This design was run with modified .lib files in place of the original ASAP7 PDK's. Gate delays, capacitances and power were changed (see the excerpt below), so these are not the results of the original ASAP7. The PDK's .lef, .gds and wire RC files are unchanged.

--- src/rtl/div_unit_pkg.sv ---
// Shared types and constants for the multi-cycle DIV/DIVU unit.
// Imported by the divider top and its restoring-step datapath.
package div_unit_pkg;

  localparam int DIV_DATA_W = 32;
  localparam int DIV_CNT_W  = 6;

  typedef enum logic [1:0] {
    DIV_IDLE   = 2'b00,
    DIV_BYZERO = 2'b01,
    DIV_ON     = 2'b10,
    DIV_END    = 2'b11
  } div_state_e;

  localparam logic [7:0] ALU_DIV  = 8'b0001_1010;
  localparam logic [7:0] ALU_DIVU = 8'b0001_1011;

  localparam logic DivResultReady = 1'b1;
  localparam logic DivStart       = 1'b1;

endpackage

--- src/rtl/div_unit_step.sv ---
// One restoring-division iteration: shift {rem, quo} left by one and
// subtract the divisor when it fits, shifting the outcome into quo[0].
module div_step
  import div_unit_pkg::*;
#(
  parameter int DATA_W = DIV_DATA_W
) (
  input  logic [DATA_W-1:0] i_rem,
  input  logic [DATA_W-1:0] i_quo,
  input  logic [DATA_W-1:0] i_divisor,
  output logic [DATA_W-1:0] o_rem,
  output logic [DATA_W-1:0] o_quo
);

  logic [DATA_W:0]   w_remWide;
  logic [DATA_W-1:0] w_diff;
  logic              w_fits;

  // The shifted remainder can carry into bit DATA_W, so the compare is done
  // one bit wider; the subtraction result always fits back into DATA_W bits.
  assign w_remWide = {i_rem, i_quo[DATA_W-1]};
  assign w_fits    = w_remWide >= {1'b0, i_divisor};
  assign w_diff    = w_remWide[DATA_W-1:0] - i_divisor;

  assign o_rem = w_fits ? w_diff : w_remWide[DATA_W-1:0];
  assign o_quo = {i_quo[DATA_W-2:0], w_fits};

endmodule

--- src/rtl/div_unit.sv ---
// Multi-cycle 32-bit signed/unsigned divider that stalls EX for 32 restoring
// steps and returns {remainder, quotient} for the HI/LO write.
module div_unit
  import div_unit_pkg::*;
#(
  parameter int DATA_W = DIV_DATA_W,
  parameter int CNT_W  = DIV_CNT_W
) (
  input  logic                  clk,
  input  logic                  rst,
  input  logic                  start_i,
  input  logic                  annul_i,
  input  logic                  signed_i,
  input  logic [DATA_W-1:0]     dividend_i,
  input  logic [DATA_W-1:0]     divisor_i,
  output logic [2*DATA_W-1:0]   result_o,
  output logic                  ready_o,
  output logic                  stall_req_o
);

  div_state_e          r_state;
  logic [CNT_W-1:0]    r_cnt;
  logic [DATA_W-1:0]   r_rem;
  logic [DATA_W-1:0]   r_quo;
  logic [DATA_W-1:0]   r_divisor;
  logic                r_signed;
  logic                r_signDividend;
  logic                r_signDivisor;
  logic [2*DATA_W-1:0] r_result;
  logic                r_ready;

  logic                w_accept;
  logic                w_dividendNeg;
  logic                w_divisorNeg;
  logic [DATA_W-1:0]   w_dividendAbs;
  logic [DATA_W-1:0]   w_divisorAbs;
  logic [DATA_W-1:0]   w_stepRem;
  logic [DATA_W-1:0]   w_stepQuo;
  logic                w_negQuo;
  logic                w_negRem;
  logic [DATA_W-1:0]   w_quoFixed;
  logic [DATA_W-1:0]   w_remFixed;
  logic                w_lastStep;

  assign w_accept      = (r_state == DIV_IDLE) && (start_i == DivStart) && !annul_i;
  assign w_dividendNeg = signed_i & dividend_i[DATA_W-1];
  assign w_divisorNeg  = signed_i & divisor_i[DATA_W-1];
  assign w_dividendAbs = w_dividendNeg ? -dividend_i : dividend_i;
  assign w_divisorAbs  = w_divisorNeg  ? -divisor_i  : divisor_i;

  div_step #(
    .DATA_W(DATA_W)
  ) u_step (
    .i_rem    (r_rem),
    .i_quo    (r_quo),
    .i_divisor(r_divisor),
    .o_rem    (w_stepRem),
    .o_quo    (w_stepQuo)
  );

  // Remainder takes the dividend's sign, quotient the XOR of both signs;
  // the fix is applied to the final step's output so END sees it directly.
  assign w_negQuo   = r_signed & (r_signDividend ^ r_signDivisor);
  assign w_negRem   = r_signed & r_signDividend;
  assign w_quoFixed = w_negQuo ? -w_stepQuo : w_stepQuo;
  assign w_remFixed = w_negRem ? -w_stepRem : w_stepRem;
  assign w_lastStep = r_cnt == CNT_W'(DATA_W - 1);

  always_ff @(posedge clk) begin
    if (rst) begin
      r_state        <= DIV_IDLE;
      r_cnt          <= '0;
      r_rem          <= '0;
      r_quo          <= '0;
      r_divisor      <= '0;
      r_signed       <= 1'b0;
      r_signDividend <= 1'b0;
      r_signDivisor  <= 1'b0;
      r_result       <= '0;
      r_ready        <= 1'b0;
    end else begin
      case (r_state)
        DIV_IDLE: begin
          if (w_accept) begin
            r_signed       <= signed_i;
            r_signDividend <= w_dividendNeg;
            r_signDivisor  <= w_divisorNeg;
            if (divisor_i == '0) begin
              r_state <= DIV_BYZERO;
            end else begin
              r_state   <= DIV_ON;
              r_cnt     <= '0;
              r_rem     <= '0;
              r_quo     <= w_dividendAbs;
              r_divisor <= w_divisorAbs;
            end
          end
        end
        DIV_BYZERO: begin
          if (annul_i) begin
            r_state <= DIV_IDLE;
          end else begin
            r_state  <= DIV_END;
            r_result <= '0;
            r_ready  <= DivResultReady;
          end
        end
        DIV_ON: begin
          if (annul_i) begin
            r_state <= DIV_IDLE;
            r_cnt   <= '0;
          end else begin
            r_rem <= w_stepRem;
            r_quo <= w_stepQuo;
            r_cnt <= r_cnt + CNT_W'(1);
            if (w_lastStep) begin
              r_state  <= DIV_END;
              r_result <= {w_remFixed, w_quoFixed};
              r_ready  <= DivResultReady;
            end
          end
        end
        DIV_END: begin
          // EX holds start until it sees ready; dropping it releases the unit.
          if (annul_i || (start_i != DivStart)) begin
            r_state  <= DIV_IDLE;
            r_result <= '0;
            r_ready  <= 1'b0;
          end
        end
        default: begin
          r_state <= DIV_IDLE;
        end
      endcase
    end
  end

  assign result_o    = r_result;
  assign ready_o     = r_ready;
  assign stall_req_o = w_accept || (r_state == DIV_ON) || (r_state == DIV_BYZERO);

endmodule

--- config.mk ---
export PLATFORM = asap7
export DESIGN_NAME = div_unit
export DESIGN_NICKNAME = d
export VERILOG_FILES = /design/src/rtl/div_unit_pkg.sv /design/src/rtl/div_unit_step.sv /design/src/rtl/div_unit.sv
export SDC_FILE = /design/constraint.sdc
export NUM_CORES = 1
export LEC_CHECK = 0
export BC_NLDM_LIB_FILES = /design/modified/asap7sc7p5t_AO_RVT_FF_nldm_211120.lib /design/modified/asap7sc7p5t_INVBUF_RVT_FF_nldm_220122.lib /design/modified/asap7sc7p5t_OA_RVT_FF_nldm_211120.lib /design/modified/asap7sc7p5t_SIMPLE_RVT_FF_nldm_211120.lib /design/modified/asap7sc7p5t_SEQ_RVT_FF_nldm_220123.lib
export BUFFER_PORTS_ARGS = -buffer_cell BUFx2_ASAP7_75t_R
export CORE_MARGIN = 1
export CORE_UTILIZATION = 26
export CORNER = BC
export DETAILED_ROUTE_END_ITERATION = 12
export HOLD_SLACK_MARGIN = 3.0
export PLACE_DENSITY_LB_ADDON = 0.2
export SLEW_MARGIN = 0
export SYNTH_ARGS = -nofsm -noshare
export SYNTH_HDL_FRONTEND = slang
export SYNTH_HIERARCHICAL = 1
export SYNTH_MINIMUM_KEEP_SIZE = 0
export SYNTH_SLANG_ARGS = --single-unit
--- constraint.sdc ---
# times in ps, capacitances in fF
create_clock -name clk -period 1283 [get_ports clk]
set_clock_uncertainty 5 [all_clocks]
set_input_delay 64.15 -clock clk [delete_from_list [all_inputs] [get_ports clk]]
set_output_delay 64.15 -clock clk [all_outputs]
set_load 1 [all_outputs]
--- asap7_excerpts/config.mk ---
# Some lines of asap7/config.mk
# A value set with ?= is a default, which the design's own settings replace.
export DONT_USE_CELLS          = *x1p*_ASAP7* *xp*_ASAP7*
export DONT_USE_CELLS          += SDF* ICG*
export IO_PLACER_H             ?= M4
export IO_PLACER_V             ?= M5
export PLACE_DENSITY ?= 0.60
export MIN_ROUTING_LAYER       ?= M2
export MIN_CLK_ROUTING_LAYER   ?= M4
export MAX_ROUTING_LAYER       ?= M7
--- asap7_excerpts/tech.lef ---
# Some lines of asap7/lef/asap7_tech_1x_201209.lef
LAYER M2
  TYPE ROUTING ;
  DIRECTION HORIZONTAL ;
  WIDTH 0.018 ;
  PITCH 0.045 0.036 ;
END M2
LAYER M3
  TYPE ROUTING ;
  DIRECTION VERTICAL ;
  PITCH 0.036 ;
  WIDTH 0.018 ;
END M3
LAYER M4
  TYPE ROUTING ;
  DIRECTION HORIZONTAL ;
  PITCH 0.048 ;
  WIDTH 0.024 ;
END M4
LAYER M5
  TYPE ROUTING ;
  DIRECTION VERTICAL ;
  PITCH 0.048 ;
  WIDTH 0.024 ;
END M5
LAYER M6
  TYPE ROUTING ;
  DIRECTION HORIZONTAL ;
  PITCH 0.064 ;
  WIDTH 0.032 ;
END M6
LAYER M7
  TYPE ROUTING ;
  DIRECTION VERTICAL ;
  PITCH 0.064 ;
  WIDTH 0.032 ;
  TYPE ROUTING ;
  DIRECTION VERTICAL ;
END M7
# Some lines of asap7/lef/asap7sc7p5t_28_R_1x_220121a.lef
SITE asap7sc7p5t
  CLASS CORE ;
  SIZE 0.054 BY 0.270 ;
END asap7sc7p5t
--- asap7_excerpts/setRC.tcl ---
# Some lines of asap7/setRC.tcl
# kohm/um and fF/um, for estimates until the routed wires are extracted.
set_layer_rc -layer M2 -resistance 4.62311E-02 -capacitance 1.84542E-01
set_layer_rc -layer M3 -resistance 3.63251E-02 -capacitance 1.53955E-01
set_layer_rc -layer M4 -resistance 2.03083E-02 -capacitance 1.89434E-01
set_layer_rc -layer M5 -resistance 1.93005E-02 -capacitance 1.71593E-01
set_layer_rc -layer M6 -resistance 1.18619E-02 -capacitance 1.76146E-01
set_layer_rc -layer M7 -resistance 1.25311E-02 -capacitance 1.47030E-01
set_wire_rc -signal -resistance 3.23151E-02 -capacitance 1.73323E-01
set_wire_rc -clock -resistance 5.13971E-02 -capacitance 1.44549E-01
--- asap7_excerpts/modified/cells.lib ---
/* modified .lib (not the original values) */
/* An excerpt, not the whole library; the values are the modified ones that the flow read. Cells:
   for some kinds of gate, the type with the most instances after synthesis of run 1. Some cells of
   the worst setup path after synthesis of run 1 are included. Delay tables are given for some arcs
   of that path, cut to the rows and columns near its slews and loads. Where several tables fit an
   arc's edges, the slowest sets its delay; tables that set no delay on this path are left out. The
   other tables are samples, cut to their first index points. Units and nominal conditions, the same
   in each file, are given once. Everything else is left out. */
/* /design/modified/asap7sc7p5t_AO_RVT_FF_nldm_211120.lib (modified) */
library (asap7sc7p5t_AO_RVT_FF_nldm_211120) {
  delay_model : table_lookup;
  capacitive_load_unit (1,ff);
  leakage_power_unit : "1pW";
  time_unit : "1ps";
  voltage_unit : "1V";
  input_threshold_pct_fall : 50;
  input_threshold_pct_rise : 50;
  nom_voltage : 0.77;
  output_threshold_pct_fall : 50;
  output_threshold_pct_rise : 50;
  slew_lower_threshold_pct_fall : 10;
  slew_lower_threshold_pct_rise : 10;
  slew_upper_threshold_pct_fall : 90;
  slew_upper_threshold_pct_rise : 90;
  lu_table_template (delay_template_7x7_x1) {
    variable_1 : input_net_transition;
    variable_2 : total_output_net_capacitance;
  }
  cell (AO21x1_ASAP7_75t_R) {
    area : 0.08748;
    leakage_power () {
      value : 143.526;
    }
    pin (Y) {
      direction : output;
      function : "(A1 * A2) + (B)";
    }
    pin (A1) {
      direction : input;
      capacitance : 0.471206;
      rise_capacitance : 0.471206;
      fall_capacitance : 0.464814;
    }
    pin (A2) {
      direction : input;
      capacitance : 0.481971;
      rise_capacitance : 0.481971;
      fall_capacitance : 0.481841;
    }
    pin (B) {
      direction : input;
      capacitance : 0.482192;
      rise_capacitance : 0.476382;
      fall_capacitance : 0.482192;
    }
  }
  cell (AOI21x1_ASAP7_75t_R) {
    area : 0.11664;
    pin (Y) {
      direction : output;
      function : "(!A1 * !B) + (!A2 * !B)";
      timing () {
        related_pin : "B";
        timing_sense : negative_unate;
        timing_type : combinational;
        when : "(A1 * !A2)";
        cell_fall (delay_template_7x7_x1) {
          index_1 ("10, 20, 40");
          index_2 ("1.44, 2.88, 5.76");
          values ( \
            "10.4774, 13.9195, 20.6018", \
            "13.2786, 17.6293, 24.6145", \
            "16.9732, 22.7948, 31.802" \
          );
        }
      }
    }
    pin (A1) {
      direction : input;
      capacitance : 0.94224;
      rise_capacitance : 0.929693;
      fall_capacitance : 0.94224;
    }
    pin (A2) {
      direction : input;
      capacitance : 0.828225;
      rise_capacitance : 0.827518;
      fall_capacitance : 0.828225;
    }
    pin (B) {
      direction : input;
      capacitance : 0.943631;
      rise_capacitance : 0.943631;
      fall_capacitance : 0.941739;
    }
  }
}
/* /design/modified/asap7sc7p5t_INVBUF_RVT_FF_nldm_220122.lib (modified) */
library (asap7sc7p5t_INVBUF_RVT_FF_nldm_211120) {
  lu_table_template (delay_template_7x7_x1) {
    variable_1 : input_net_transition;
    variable_2 : total_output_net_capacitance;
  }
  cell (BUFx2_ASAP7_75t_R) {
    area : 0.0729;
    leakage_power () {
      value : 136.556;
    }
    pin (Y) {
      direction : output;
      function : "A";
    }
    pin (A) {
      direction : input;
      capacitance : 0.478945;
      rise_capacitance : 0.478945;
      fall_capacitance : 0.478666;
    }
  }
  cell (BUFx4f_ASAP7_75t_R) {
    area : 0.11664;
    pin (Y) {
      direction : output;
      function : "A";
      timing () {
        related_pin : "A";
        timing_sense : positive_unate;
        timing_type : combinational;
        cell_rise (delay_template_7x7_x1) {
          index_1 ("5, 10, 20");
          index_2 ("5.76, 11.52");
          values ( \
            "19.6649, 25.1381", \
            "21.6691, 27.1826", \
            "25.2121, 30.7013" \
          );
        }
      }
    }
    pin (A) {
      direction : input;
      capacitance : 0.904658;
      rise_capacitance : 0.904658;
      fall_capacitance : 0.904194;
    }
  }
  cell (INVx1_ASAP7_75t_R) {
    area : 0.04374;
    leakage_power () {
      value : 48.5981;
    }
    pin (Y) {
      direction : output;
      function : "!A";
      timing () {
        related_pin : "A";
        timing_sense : negative_unate;
        timing_type : combinational;
        cell_rise (delay_template_7x7_x1) {
          index_1 ("5, 10, 20, 40");
          index_2 ("0.72, 1.44");
          values ( \
            "6.69248, 9.2372", \
            "8.59699, 11.4041", \
            "11.2922, 15.021", \
            "15.0574, 20.0021" \
          );
        }
      }
    }
    pin (A) {
      direction : input;
      capacitance : 0.594833;
      rise_capacitance : 0.5948;
      fall_capacitance : 0.594833;
    }
  }
}
/* /design/modified/asap7sc7p5t_OA_RVT_FF_nldm_211120.lib (modified) */
library (asap7sc7p5t_OA_RVT_FF_nldm_211120) {
  lu_table_template (delay_template_7x7_x1) {
    variable_1 : input_net_transition;
    variable_2 : total_output_net_capacitance;
  }
  cell (OA21x2_ASAP7_75t_R) {
    area : 0.10206;
    leakage_power () {
      value : 243.89;
    }
    pin (Y) {
      direction : output;
      function : "(A1 * B) + (A2 * B)";
      timing () {
        related_pin : "A2";
        timing_sense : positive_unate;
        timing_type : combinational;
        cell_fall (delay_template_7x7_x1) {
          index_1 ("20, 40");
          index_2 ("1.44, 2.88");
          values ( \
            "30.0158, 33.4644", \
            "36.6294, 40.2217" \
          );
        }
      }
    }
    pin (A1) {
      direction : input;
      capacitance : 0.674009;
      rise_capacitance : 0.665031;
      fall_capacitance : 0.674009;
    }
    pin (A2) {
      direction : input;
      capacitance : 0.706854;
      rise_capacitance : 0.706854;
      fall_capacitance : 0.706779;
    }
    pin (B) {
      direction : input;
      capacitance : 0.69359;
      rise_capacitance : 0.69359;
      fall_capacitance : 0.685885;
    }
  }
}
/* /design/modified/asap7sc7p5t_SIMPLE_RVT_FF_nldm_211120.lib (modified) */
library (asap7sc7p5t_SIMPLE_RVT_FF_nldm_250407) {
  lu_table_template (delay_template_7x7) {
    variable_1 : input_net_transition;
    variable_2 : total_output_net_capacitance;
  }
  power_lut_template (power_template_7x7) {
    variable_1 : input_transition_time;
    variable_2 : total_output_net_capacitance;
  }
  cell (AND2x2_ASAP7_75t_R) {
    area : 0.08748;
    cell_leakage_power : 162.673;
    leakage_power () {
      value : 162.673;
    }
    pin (Y) {
      direction : output;
      function : "(A * B)";
      internal_power () {
        related_pin : "B";
        rise_power (power_template_7x7) {
          index_1 ("5, 10, 20");
          index_2 ("1.44, 2.88");
          values ( \
            "0.831563, 0.859332", \
            "0.818988, 0.843261", \
            "0.803164, 0.818178" \
          );
        }
      }
    }
    pin (A) {
      direction : input;
      capacitance : 0.627735;
      rise_capacitance : 0.627735;
      fall_capacitance : 0.615202;
    }
    pin (B) {
      direction : input;
      capacitance : 0.640482;
      rise_capacitance : 0.639514;
      fall_capacitance : 0.640482;
    }
  }
  cell (AND3x1_ASAP7_75t_R) {
    area : 0.08748;
    pin (Y) {
      direction : output;
      function : "(A * B * C)";
      timing () {
        related_pin : "A";
        timing_sense : positive_unate;
        timing_type : combinational;
        cell_rise (delay_template_7x7) {
          index_1 ("10, 20, 40");
          index_2 ("1.44, 2.88");
          values ( \
            "21.8946, 26.7819", \
            "24.6969, 29.5996", \
            "28.4801, 33.5092" \
          );
        }
      }
    }
    pin (A) {
      direction : input;
      capacitance : 0.725187;
      rise_capacitance : 0.724188;
      fall_capacitance : 0.725187;
    }
    pin (B) {
      direction : input;
      capacitance : 0.679816;
      rise_capacitance : 0.679816;
      fall_capacitance : 0.667416;
    }
    pin (C) {
      direction : input;
      capacitance : 0.716413;
      rise_capacitance : 0.716413;
      fall_capacitance : 0.703161;
    }
  }
  cell (MAJx2_ASAP7_75t_R) {
    area : 0.13122;
    cell_leakage_power : 137.678;
    leakage_power () {
      value : 137.678;
    }
    pin (Y) {
      direction : output;
      function : "(A * B) + (A * C) + (B * C)";
      timing () {
        related_pin : "A";
        timing_sense : positive_unate;
        timing_type : combinational;
        cell_rise (delay_template_7x7) {
          index_1 ("5, 10");
          index_2 ("1.44, 2.88, 5.76");
          values ( \
            "21.0997, 24.3641, 29.9486", \
            "22.9335, 26.1929, 31.7637" \
          );
        }
      }
    }
    pin (A) {
      direction : input;
      capacitance : 0.759102;
      rise_capacitance : 0.759102;
      fall_capacitance : 0.75875;
    }
    pin (B) {
      direction : input;
      capacitance : 1.4383;
      rise_capacitance : 1.4256;
      fall_capacitance : 1.4383;
    }
    pin (C) {
      direction : input;
      capacitance : 1.23862;
      rise_capacitance : 1.23569;
      fall_capacitance : 1.23862;
    }
  }
  cell (NAND2x1_ASAP7_75t_R) {
    area : 0.08748;
    cell_leakage_power : 75.2135;
    leakage_power () {
      value : 75.2135;
    }
    pin (Y) {
      direction : output;
      function : "(!A) + (!B)";
      timing () {
        related_pin : "A";
        timing_sense : negative_unate;
        timing_type : combinational;
        cell_rise (delay_template_7x7) {
          index_1 ("5, 10, 20");
          index_2 ("0.72, 1.44");
          values ( \
            "12.0202, 15.1237", \
            "14.5607, 17.6827", \
            "19.0562, 22.7709" \
          );
        }
      }
    }
    pin (A) {
      direction : input;
      capacitance : 0.873974;
      rise_capacitance : 0.873974;
      fall_capacitance : 0.846701;
    }
    pin (B) {
      direction : input;
      capacitance : 0.875246;
      rise_capacitance : 0.873941;
      fall_capacitance : 0.875246;
    }
  }
  cell (NOR2x1_ASAP7_75t_R) {
    area : 0.08748;
    cell_leakage_power : 79.3601;
    leakage_power () {
      value : 79.3601;
    }
    pin (Y) {
      direction : output;
      function : "(!A * !B)";
      timing () {
        related_pin : "A";
        timing_sense : negative_unate;
        timing_type : combinational;
        cell_rise (delay_template_7x7) {
          index_1 ("5, 10, 20");
          index_2 ("0.72, 1.44, 2.88");
          values ( \
            "7.34494, 9.38989, 13.3896", \
            "8.66425, 10.7745, 14.7941", \
            "10.3639, 12.8799, 17.3464" \
          );
        }
      }
    }
    pin (A) {
      direction : input;
      capacitance : 1.1766;
      rise_capacitance : 1.13697;
      fall_capacitance : 1.1766;
    }
    pin (B) {
      direction : input;
      capacitance : 1.19253;
      rise_capacitance : 1.19253;
      fall_capacitance : 1.19041;
    }
  }
  cell (OR3x1_ASAP7_75t_R) {
    area : 0.08748;
    cell_leakage_power : 163.087;
    leakage_power () {
      value : 163.087;
    }
    pin (Y) {
      direction : output;
      function : "(A) + (B) + (C)";
    }
    pin (A) {
      direction : input;
      capacitance : 0.581789;
      rise_capacitance : 0.581789;
      fall_capacitance : 0.580696;
    }
    pin (B) {
      direction : input;
      capacitance : 0.545736;
      rise_capacitance : 0.535299;
      fall_capacitance : 0.545736;
    }
    pin (C) {
      direction : input;
      capacitance : 0.575179;
      rise_capacitance : 0.563515;
      fall_capacitance : 0.575179;
    }
  }
  cell (OR4x1_ASAP7_75t_R) {
    area : 0.10206;
    pin (Y) {
      direction : output;
      function : "(A) + (B) + (C) + (D)";
      timing () {
        related_pin : "B";
        timing_sense : positive_unate;
        timing_type : combinational;
        cell_fall (delay_template_7x7) {
          index_1 ("20, 40, 80");
          index_2 ("2.88, 5.76");
          values ( \
            "62.9478, 77.456", \
            "70.3276, 85.0322", \
            "81.7816, 96.7845" \
          );
        }
      }
    }
    pin (A) {
      direction : input;
      capacitance : 0.584668;
      rise_capacitance : 0.584668;
      fall_capacitance : 0.583288;
    }
    pin (B) {
      direction : input;
      capacitance : 0.546144;
      rise_capacitance : 0.535908;
      fall_capacitance : 0.546144;
    }
    pin (C) {
      direction : input;
      capacitance : 0.544977;
      rise_capacitance : 0.533703;
      fall_capacitance : 0.544977;
    }
    pin (D) {
      direction : input;
      capacitance : 0.561094;
      rise_capacitance : 0.548836;
      fall_capacitance : 0.561094;
    }
  }
  cell (XNOR2x2_ASAP7_75t_R) {
    area : 0.16038;
    cell_leakage_power : 196.044;
    leakage_power () {
      value : 196.044;
    }
    pin (Y) {
      direction : output;
      function : "(A * B) + (!A * !B)";
      timing () {
        related_pin : "B";
        timing_sense : negative_unate;
        timing_type : combinational;
        when : "!A";
        cell_fall (delay_template_7x7) {
          index_1 ("5, 10");
          index_2 ("2.88, 5.76");
          values ( \
            "49.9646, 57.7865", \
            "52.1634, 59.9842" \
          );
        }
      }
      internal_power () {
        related_pin : "B";
        rise_power (power_template_7x7) {
          index_1 ("5, 10, 20");
          index_2 ("1.44, 2.88, 5.76");
          values ( \
            "1.65283, 1.67891, 1.70105", \
            "1.63704, 1.66156, 1.68505", \
            "1.62746, 1.65248, 1.67619" \
          );
        }
      }
    }
    pin (A) {
      direction : input;
      capacitance : 1.04977;
      rise_capacitance : 1.04356;
      fall_capacitance : 1.04977;
    }
    pin (B) {
      direction : input;
      capacitance : 0.98391;
      rise_capacitance : 0.98391;
      fall_capacitance : 0.89067;
    }
  }
}
/* /design/modified/asap7sc7p5t_SEQ_RVT_FF_nldm_220123.lib (modified) */
library (asap7sc7p5t_SEQ_RVT_FF_nldm_220123) {
  lu_table_template (delay_template_7x7) {
    variable_1 : input_net_transition;
    variable_2 : total_output_net_capacitance;
  }
  power_lut_template (passive_power_template_7x1) {
    variable_1 : input_transition_time;
  }
  cell (DFFHQNx1_ASAP7_75t_R) {
    area : 0.2916;
    leakage_power () {
      value : 203.442;
    }
    pin (QN) {
      direction : output;
      function : "IQN";
      timing () {
        related_pin : "CLK";
        timing_sense : non_unate;
        timing_type : rising_edge;
        cell_fall (delay_template_7x7) {
          index_1 ("5, 10");
          index_2 ("0.72, 1.44");
          values ( \
            "35.4431, 39.3679", \
            "37.1206, 41.0488" \
          );
        }
      }
    }
    pin (CLK) {
      direction : input;
      capacitance : 0.443708;
      rise_capacitance : 0.439832;
      fall_capacitance : 0.443708;
      internal_power () {
        when : "(!D * !QN)";
        fall_power (passive_power_template_7x1) {
          index_1 ("5, 10");
          values ( \
            "1.10221, 1.09331" \
          );
        }
      }
    }
    pin (D) {
      direction : input;
      capacitance : 0.528147;
      rise_capacitance : 0.528147;
      fall_capacitance : 0.526368;
    }
    ff (IQN,IQNN) {
      clocked_on : "CLK";
      next_state : "!D";
    }
  }
}
(results with the modified .lib)
* Use of the excerpt's cells after synthesis of run 1
** Instances and area
- INVx1 :: count 221, area of all instances 9.667 um^2
- DFFHQNx1 :: count 172, area of all instances 50.155 um^2
- XNOR2x2 :: count 171, area of all instances 27.425 um^2
- AND2x2 :: count 145, area of all instances 12.685 um^2
- BUFx2 :: count 128, area of all instances 9.331 um^2
- OA21x2 :: count 90, area of all instances 9.185 um^2
- AO21x1 :: count 84, area of all instances 7.348 um^2
- NAND2x1 :: count 80, area of all instances 6.998 um^2
- OR3x1 :: count 79, area of all instances 6.911 um^2
- AND3x1 :: count 51, area of all instances 4.461 um^2
- OR4x1 :: count 50, area of all instances 5.103 um^2
- AOI21x1 :: count 30, area of all instances 3.499 um^2
- MAJx2 :: count 28, area of all instances 3.674 um^2
- NOR2x1 :: count 22, area of all instances 1.925 um^2
- BUFx4f :: count 3, area of all instances 0.350 um^2
- other types (29) :: count 370, area of all instances 47.779 um^2
- all cells :: count 1724, area of all instances 206.497 um^2

* Slew, load and delay along the worst setup path after synthesis of run 1
OpenSTA, ideal clock, no wires.
** Start of the path
- Kind :: register -> register
- Clock arrival at the launching flip-flop :: 0.0 ps
** Arcs
- DFFHQNx1 :: arc CLK -> QN, edges rise -> fall, input transition 0.0 ps, load 0.59 fF, arc delay 33.1 ps
- INVx1 :: arc A -> Y, edges fall -> rise, input transition 13.3 ps, load 0.91 fF, arc delay 10.3 ps
- BUFx3 :: arc A -> Y, edges rise -> rise, input transition 12.3 ps, load 4.51 fF, arc delay 22.8 ps
- XNOR2x2 :: arc B -> Y, edges rise -> rise, input transition 16.5 ps, load 7.20 fF, arc delay 58.4 ps
- AND4x1 :: arc B -> Y, edges rise -> rise, input transition 47.0 ps, load 1.85 fF, arc delay 34.7 ps
- AND3x1 :: arc B -> Y, edges rise -> rise, input transition 19.6 ps, load 1.12 fF, arc delay 23.0 ps
- AND3x1 :: arc A -> Y, edges rise -> rise, input transition 12.8 ps, load 1.54 fF, arc delay 23.0 ps
- AO221x1 :: arc C -> Y, edges rise -> rise, input transition 15.2 ps, load 0.48 fF, arc delay 20.4 ps
- AO21x1 :: arc A2 -> Y, edges rise -> rise, input transition 10.9 ps, load 0.94 fF, arc delay 18.9 ps
- AOI21x1 :: arc B -> Y, edges rise -> fall, input transition 12.1 ps, load 2.91 fF, arc delay 14.8 ps
- INVx2 :: arc A -> Y, edges fall -> rise, input transition 24.7 ps, load 2.64 fF, arc delay 15.1 ps
- BUFx4f :: arc A -> Y, edges rise -> rise, input transition 18.1 ps, load 6.61 fF, arc delay 25.3 ps
- AND2x2 :: arc B -> Y, edges rise -> rise, input transition 17.8 ps, load 0.98 fF, arc delay 19.0 ps
- XNOR2x2 :: arc B -> Y, edges rise -> fall, input transition 8.4 ps, load 3.78 fF, arc delay 53.9 ps
- OR5x1 :: arc E -> Y, edges fall -> fall, input transition 26.7 ps, load 3.48 fF, arc delay 81.8 ps
- OR4x1 :: arc B -> Y, edges fall -> fall, input transition 46.7 ps, load 4.10 fF, arc delay 78.5 ps
- OR3x1 :: arc C -> Y, edges fall -> fall, input transition 49.6 ps, load 2.70 fF, arc delay 59.2 ps
- OA21x2 :: arc A2 -> Y, edges fall -> fall, input transition 34.3 ps, load 0.89 fF, arc delay 33.4 ps
- XNOR2x2 :: arc B -> Y, edges fall -> rise, input transition 10.7 ps, load 1.36 fF, arc delay 40.1 ps
- OAI22x1 :: arc B2 -> Y, edges rise -> fall, input transition 16.3 ps, load 0.53 fF, arc delay 11.9 ps
** At the end point
- Arrival time :: 677.6 ps
- Required time :: 1263.7 ps
- Slack :: 586.1 ps

(results with the modified .lib)
==> flow_summary_export.csv, run 1 <==
group,metric,value,unit
routing,ant_nets,0,
pwr,p_leak,256,nW
finish,num-fill-cells,3664,
pwr,p_sw_frac,0.238,
synth,synth_nets,1794,
finish,final_nets,1793,
timing,fin_tns_setup,0,ps
clock_network,cts_setup_buffers,0,
synth,avgSynthCellArea,0.120,µm²
synth,syn_area,206,µm²
timing,max_slew_margin,0.226,
global_routing,grt_max_degree,70,
routing,firstDrtPassIters,4,
pwr,seqPwrFrac,0.377,
die,die_y,30.2,µm
routing,drc,0,
critical_path,criticalPathCategory,"reg -> reg",
die,core-area,790,µm²
die,die_x,30.2,µm
timing,setup_viol,0,
synth,ys_seq_elements,172,
clock_network,clockBufferDepth,2,
clock_network,clock_latency,86,ps
critical_path,crit_fanout,35,
synth,seq_area_frac_synth,0.243,
critical_path,cp-start-kind,"flip-flop",
clock_network,cts_hold_buffers,0,
die,start_util,0.261,
finish,diodes,0,
clock_network,h-tree-depth,4,
finish,fin_util,0.278,
run,max_cap_viol_count,0,
die,ios,135,
synth,ys_warn_count,33,
place,dp_hpwl,4.14,mm
global_routing,grt_pass1_vias,13100,
pwr,switching_power,0.000205,W
pwr,peakVddDrop,0.00124,V
pwr,p_int,0.000655,W
critical_path,worstPathArrival,923,ps
place,gpl.final_weighted_congestion,0.567,
finish,drive_gt1_frac,0.416,
timing,rsz0062_at_grt,"no",
global_routing,grt_use_total,0.0695,
timing,hold_viol,0,
pwr,p_per_area,3910,nW/µm²
timing,fin_crit,866,ps
clock_network,cts_tree,"built",
die,die_area,911,µm²
clock_network,numCtsBuffers,17,
clock_network,clock_sink_count,172,
synth,async_flop_share,0,
critical_path,cp-end-kind,"flip-flop",
clock_network,cts_resized,0,
timing,worst_pin_slew,248,ps
routing,drt_wl_total,5.27,mm
min_path,hold_class,"in -> reg",
pwr,p_comb_frac,0.280,
synth,ys.flop_type,"DFFHQNx1",
run_status,outcome,"finished clean",
timing,fmax,1160,MHz
timing,slew_viol_final,0,
routing,wl_per_cell,2.64,µm
die,row_count,104,
routing,vias,14997,
routing,drt_iter0_markers,310,
global_routing,overflow,0,
clock_network,clk_pin_slew,15,ps
global_routing,grt_pass1_wl,7.79,mm
place,place.port_buffers,134,
timing,fin_crit_sh,0.675,
critical_path,crit_required,1341,ps
clock_network,cts_root_buf,"BUFx8",
synth,ys_types,44,
synth,synth_cells,1724,
pwr,clockPowerShare,0.343,
finish,area_delta_synth_final,6.38,%
critical_path,r2r_slack,417,ps
routing,via_per_inst,7.51,
==> routing by layer <==
layer | GRT usage | vias to the layer above | share of wire | wire, µm
M7 | 0 | - | 0 | 0
M6 | 0 | 0 | 0 | 0
M5 | 0.0156 | 0 | 0.021 | 110
M4 | 0.0242 | 80 | 0.087 | 456
M3 | 0.120 | 699 | 0.42 | 2230
M2 | 0.182 | 8308 | 0.47 | 2470
M1 | - | 5910 | - | -
==> worst paths after layout <==
check | start | depth (start not counted) | to
max | r_rem[14] | 16 | result_o[51]
min | divisor_i[31] | 4 | r_divisor[31]
max reg2reg | r_rem[14] | 16 | result_o[51]
min reg2reg | r_divisor[6] | 1 | r_divisor[6]
==> flip-flops by register name (all words and copies together), names as in the netlist <==
register        cells
r_quo              32
result_o           64
ready_o             1
r_divisor          32
r_signDividend      1
r_rem              32
r_cnt               6
r_signDivisor       1
r_signed            1
r_state             2
==> through the flow <==
stage | total power, W | cell area, µm² | hold WS, ps | std cells | worst slack (ps)
detailed placement | 0.000577 | 212 | 35.3 | 1965 | 437
global route | 0.000882 | 220 | 10.8 | 1997 | 391
global placement | 0.000577 | 212 | 35.0 | 1965 | 441
floorplan | 0.000558 | 206 | 33.6 | 1724 | 586
CTS | 0.000864 | 220 | 10.6 | 1997 | 425
finish | 0.000860 | 220 | 12.2 | 1997 | 417
==> critical path, cell delays in order, from the launching register on <==
cell and delay [ps]:
DFFHQNx1 38, INVx1 33, XNOR2x1 52, AND2x2 25
AO221x1 38, AO221x1 40, AO211x2 33, AOI21x1 41
INVx2 87, AND2x2 34, XNOR2x2 56, OR5x1 94
OR4x1 91, OR3x1 64, OA21x2 35, XNOR2x2 38
OAI22x1 17
==> synthesized netlist by cell type, types with 10 or more instances <==
| cell type | instances | area (µm²) |
|---|---|---|
| OA21x2 | 90 | 9.19 |
| DFFHQNx1 | 172 | 50.2 |
| BUFx2 | 128 | 9.33 |
| BUFx6f | 10 | 1.46 |
| OR4x1 | 50 | 5.10 |
| BUFx3 | 17 | 1.49 |
| NOR2x1 | 22 | 1.92 |
| NAND2x1 | 80 | 7.00 |
| AO32x1 | 51 | 5.95 |
| AND4x1 | 24 | 2.45 |
| OR3x1 | 79 | 6.91 |
| OAI22x1 | 57 | 8.31 |
| AOI21x1 | 30 | 3.50 |
| MAJx2 | 28 | 3.67 |
| OA211x2 | 48 | 5.60 |
| AO21x1 | 84 | 7.35 |
| AO221x1 | 18 | 2.62 |
| OAI21x1 | 19 | 2.22 |
| AOI211x1 | 17 | 2.97 |
| OR2x2 | 32 | 2.80 |
| XNOR2x2 | 171 | 27.4 |
| INVx1 | 221 | 9.67 |
| OR5x1 | 27 | 3.15 |
| AND2x2 | 145 | 12.7 |
| XOR2x2 | 16 | 2.57 |
| AND3x1 | 51 | 4.46 |
==> cells by family after synthesis <==
kind of cell,share of synthesized area
XOR/XNOR,0.148
AO/OA/AOI/OAI,0.250
adder cells (fa/ha/maj),0.0188
buffers and inverters,0.110
AND/OR/NAND/NOR,0.231
flip-flops,0.243
==> power by group through the flow <==
stage / sequential [W] / combinational, W / clock [W]
after global routing: 0.000324 / 0.000251 / 0.000306
after detailed placement: 0.000335 / 0.000241 / 0
after CTS: 0.000325 / 0.000242 / 0.000297
after global placement: 0.000335 / 0.000241 / 0
after floorplan: 0.000334 / 0.000224 / 0
final: 0.000324 / 0.000241 / 0.000295
==> cell type report <==
cell class,count,area [µm²],area share
tap,261,7.61,0.0346
clock inverter,15,2.86,0.0130
clock buffer,17,5.31,0.0242
timing repair buffer,139,10.2,0.0465
sequential,172,50.2,0.228
inverter,222,9.74,0.0443
multi-input combinational,1171,134,0.609
==> layout by cell type (no fill, tap or decap), types with 22 or more instances in the layout <==
| master | n |
|---|---|
| OAI22x1 | 57 |
| NAND2x1 | 80 |
| NOR2x1 | 22 |
| AO21x1 | 84 |
| XNOR2x2 | 171 |
| MAJx2 | 28 |
| INVx1 | 220 |
| AO32x1 | 51 |
| OR4x1 | 50 |
| DFFHQNx1 | 172 |
| AND4x1 | 24 |
| OA211x2 | 48 |
| OR3x1 | 78 |
| BUFx2 | 134 |
| AND2x2 | 145 |
| OR5x1 | 27 |
| OA21x2 | 90 |
| OR2x2 | 31 |
| AND3x1 | 51 |
| AOI21x1 | 30 |
Note: power is estimated with default switching activity, not from simulation.
==> inputs of run 2 (changes only) <==
==> constraint.sdc (replaced) <==
# times in ps, capacitances in fF
create_clock -name clk -period 715 [get_ports clk]
set_clock_uncertainty 5 [all_clocks]
set_input_delay 35.75 -clock clk [delete_from_list [all_inputs] [get_ports clk]]
set_output_delay 35.75 -clock clk [all_outputs]
set_load 1 [all_outputs]
(results with the modified .lib)
==> run 2 against run 1 <==
Net effect: highest routed layer unchanged; critical path depth is 1 higher; critical endpoint is now result_o[62]; combinational power increased by 97%; critical path type unchanged; clock power grew 81%.
==> flow_summary_export.csv, run 2 (synthesized netlist as in run 1, its figures left out) <==
group,metric,value,unit
clock_network,cts_tree,"built",
clock_network,clock_latency,81,ps
routing,via_per_inst,7.33,
routing,drc,0,
routing,firstDrtPassIters,4,
finish,drive_gt1_frac,0.456,
routing,drt_wl_total,5.61,mm
pwr,p_comb_frac,0.298,
global_routing,overflow,0,
run_status,outcome,"finished clean",
routing,vias,15456,
routing,drt_iter0_markers,255,
critical_path,crit_required,772,ps
min_path,hold_path_depth,4,
critical_path,worstPathArrival,755,ps
clock_network,clockBufferDepth,2,
timing,fin_crit_sh,0.976,
timing,slew_viol_final,0,
pwr,seqPwrFrac,0.366,
die,start_util,0.261,
clock_network,clock_sink_count,172,
finish,fin_area,230,µm²
critical_path,cp_cell_sequence,"INVx1, XNOR2x2, AND4x1, AND4x1, AND3x1, AO221x1, AO21x1, AOI21x1, INVx4, AND2x2, XNOR2x2, OR5x1, OR4x1, OR3x1, OA21x2, XNOR2x2, OAI22x1",
finish,largest_reg_flops,64,
routing,ant_nets,0,
timing,hold_viol,0,
die,row_count,104,
critical_path,r2r_slack,17,ps
finish,area_delta_synth_final,11.4,%
critical_path,crit_top_cell,"XNOR2x2",
global_routing,grt_use_total,0.0736,
finish,seq_area,50.2,µm²
critical_path,max_stage_delay,83,ps
timing,fin_crit,698,ps
pwr,p_int,0.00121,W
global_routing,grt_pass1_vias,13841,
critical_path,cp-start-kind,"flip-flop",
critical_path,crit_fanout,8,
timing,fin_tns_setup,0,ps
pwr,clockPowerShare,0.336,
timing,worst_pin_slew,222,ps
finish,layout_commonest_cell,"INVx1",
timing,fmax,1430,MHz
clock_network,clk_pin_slew,17,ps
finish,final_cell_mix,"213 x INVx1, 172 x DFFHQNx1, 171 x XNOR2x2",
clock_network,cts_root_buf,"BUFx8",
die,die_area,911,µm²
min_path,hold_class,"in -> reg",
routing,wl_per_cell,2.66,µm
place,dp_hpwl,4.45,mm
global_routing,grt_max_degree,70,
critical_path,cp-end-kind,"flip-flop",
finish,diodes,0,
place,gpl.final_weighted_congestion,0.586,
global_routing,grt_pass1_wl,8.21,mm
die,ios,135,
finish,num-fill-cells,3801,
run,max_cap_viol_count,0,
critical_path,critPathSlowestCell,"OR5x1",
finish,multi_input_comb_area,134,µm²
pwr,p_per_area,6910,nW/µm²
critical_path,criticalPathCategory,"reg -> reg",
timing,setup_viol,0,
pwr,peakVddDrop,0.00229,V
clock_network,h-tree-depth,4,
finish,final_nets,1904,
die,core-area,790,µm²
die,die_x,30.2,µm
timing,max_slew_margin,0.307,
place,place_area,218,µm²
die,die_y,30.2,µm
pwr,p_sw_frac,0.242,
place,place.port_buffers,134,
critical_path,rr_worst_depth,17,
pwr,p_leak,272,nW
finish,fin_util,0.291,
pwr,switching_power,0.000384,W
clock_network,numCtsBuffers,17,
## run 2: cell count changes in the layout (fill, tap and decap cells not counted), sizes merged
cell,change
CKINVDC,+2
BUF,+110
INV,-1
## run 2: final timing paths
kind / startpoint / end
worst max-delay path: r_divisor[29] / result_o[62]
worst max register to register: r_divisor[29] / result_o[62]
worst min-delay path: divisor_i[3] / r_divisor[3]
worst min register to register: r_divisor[6] / r_divisor[6]
## run 2: worst max-delay path, delay by kind of cell (launching register included)
family                    cells  cell delay (ps)
AOI/OAI and AO/OA             5              113
xor gates and xnor gates      3              141
buffers and inverters         2               41
DFF                           1               41
and+or+nand+nor               7              334
## run 2: final cells by class
cell class	count	share of cell area
clock buffer	17	0.0231
clock inverter	15	0.0143
inverter	222	0.0429
multi-input combinational	1171	0.582
sequential	172	0.218
tap	261	0.0331
timing repair buffer	249	0.0858
timing repair inverter	1	0.000317
## run 2: stage by stage
| stage | instances | worst slack [ps] | total power (W) | hold WS, ps |
|---|---|---|---|---|
| 2_1_floorplan | 1724 | 18.1 | 0.00100 | 33.6 |
| 3_3_place_gp | 2041 | 12.4 | 0.00106 | 35.2 |
| 3_5_place_dp | 2041 | 6.31 | 0.00107 | 36.3 |
| 4_1_cts | 2097 | 2.85 | 0.00159 | 3.73 |
| 5_1_grt | 2108 | -0.108 | 0.00163 | 5.24 |
| 6_report | 2108 | 17.0 | 0.00159 | 9.58 |
## run 2: power groups by stage
| stage | Combinational, W | Clock, W | Sequential [W] |
|---|---|---|---|
| floorplan | 0.000402 | 0 | 0.000599 |
| global placement | 0.000463 | 0 | 0.000601 |
| detailed placement | 0.000464 | 0 | 0.000601 |
| CTS | 0.000469 | 0.000542 | 0.000582 |
| global route | 0.000493 | 0.000557 | 0.000582 |
| finish | 0.000474 | 0.000534 | 0.000582 |
## run 2: per-layer routing
layer | routed length [µm] | track usage
M5 | 96 | 0.0134
M4 | 401 | 0.0231
M6 | 0 | 0
M2 | 2720 | 0.196
M3 | 2400 | 0.128
M7 | 0 | 0
## run 2: timing repair
item	CTS	global route
hold buffers	24	0
endpoints found under the setup margin	5	14
pin swaps	0	15
setup buffers	0	10
resized for setup	1	14
hold endpoints to repair	19	0
cloned	0	1
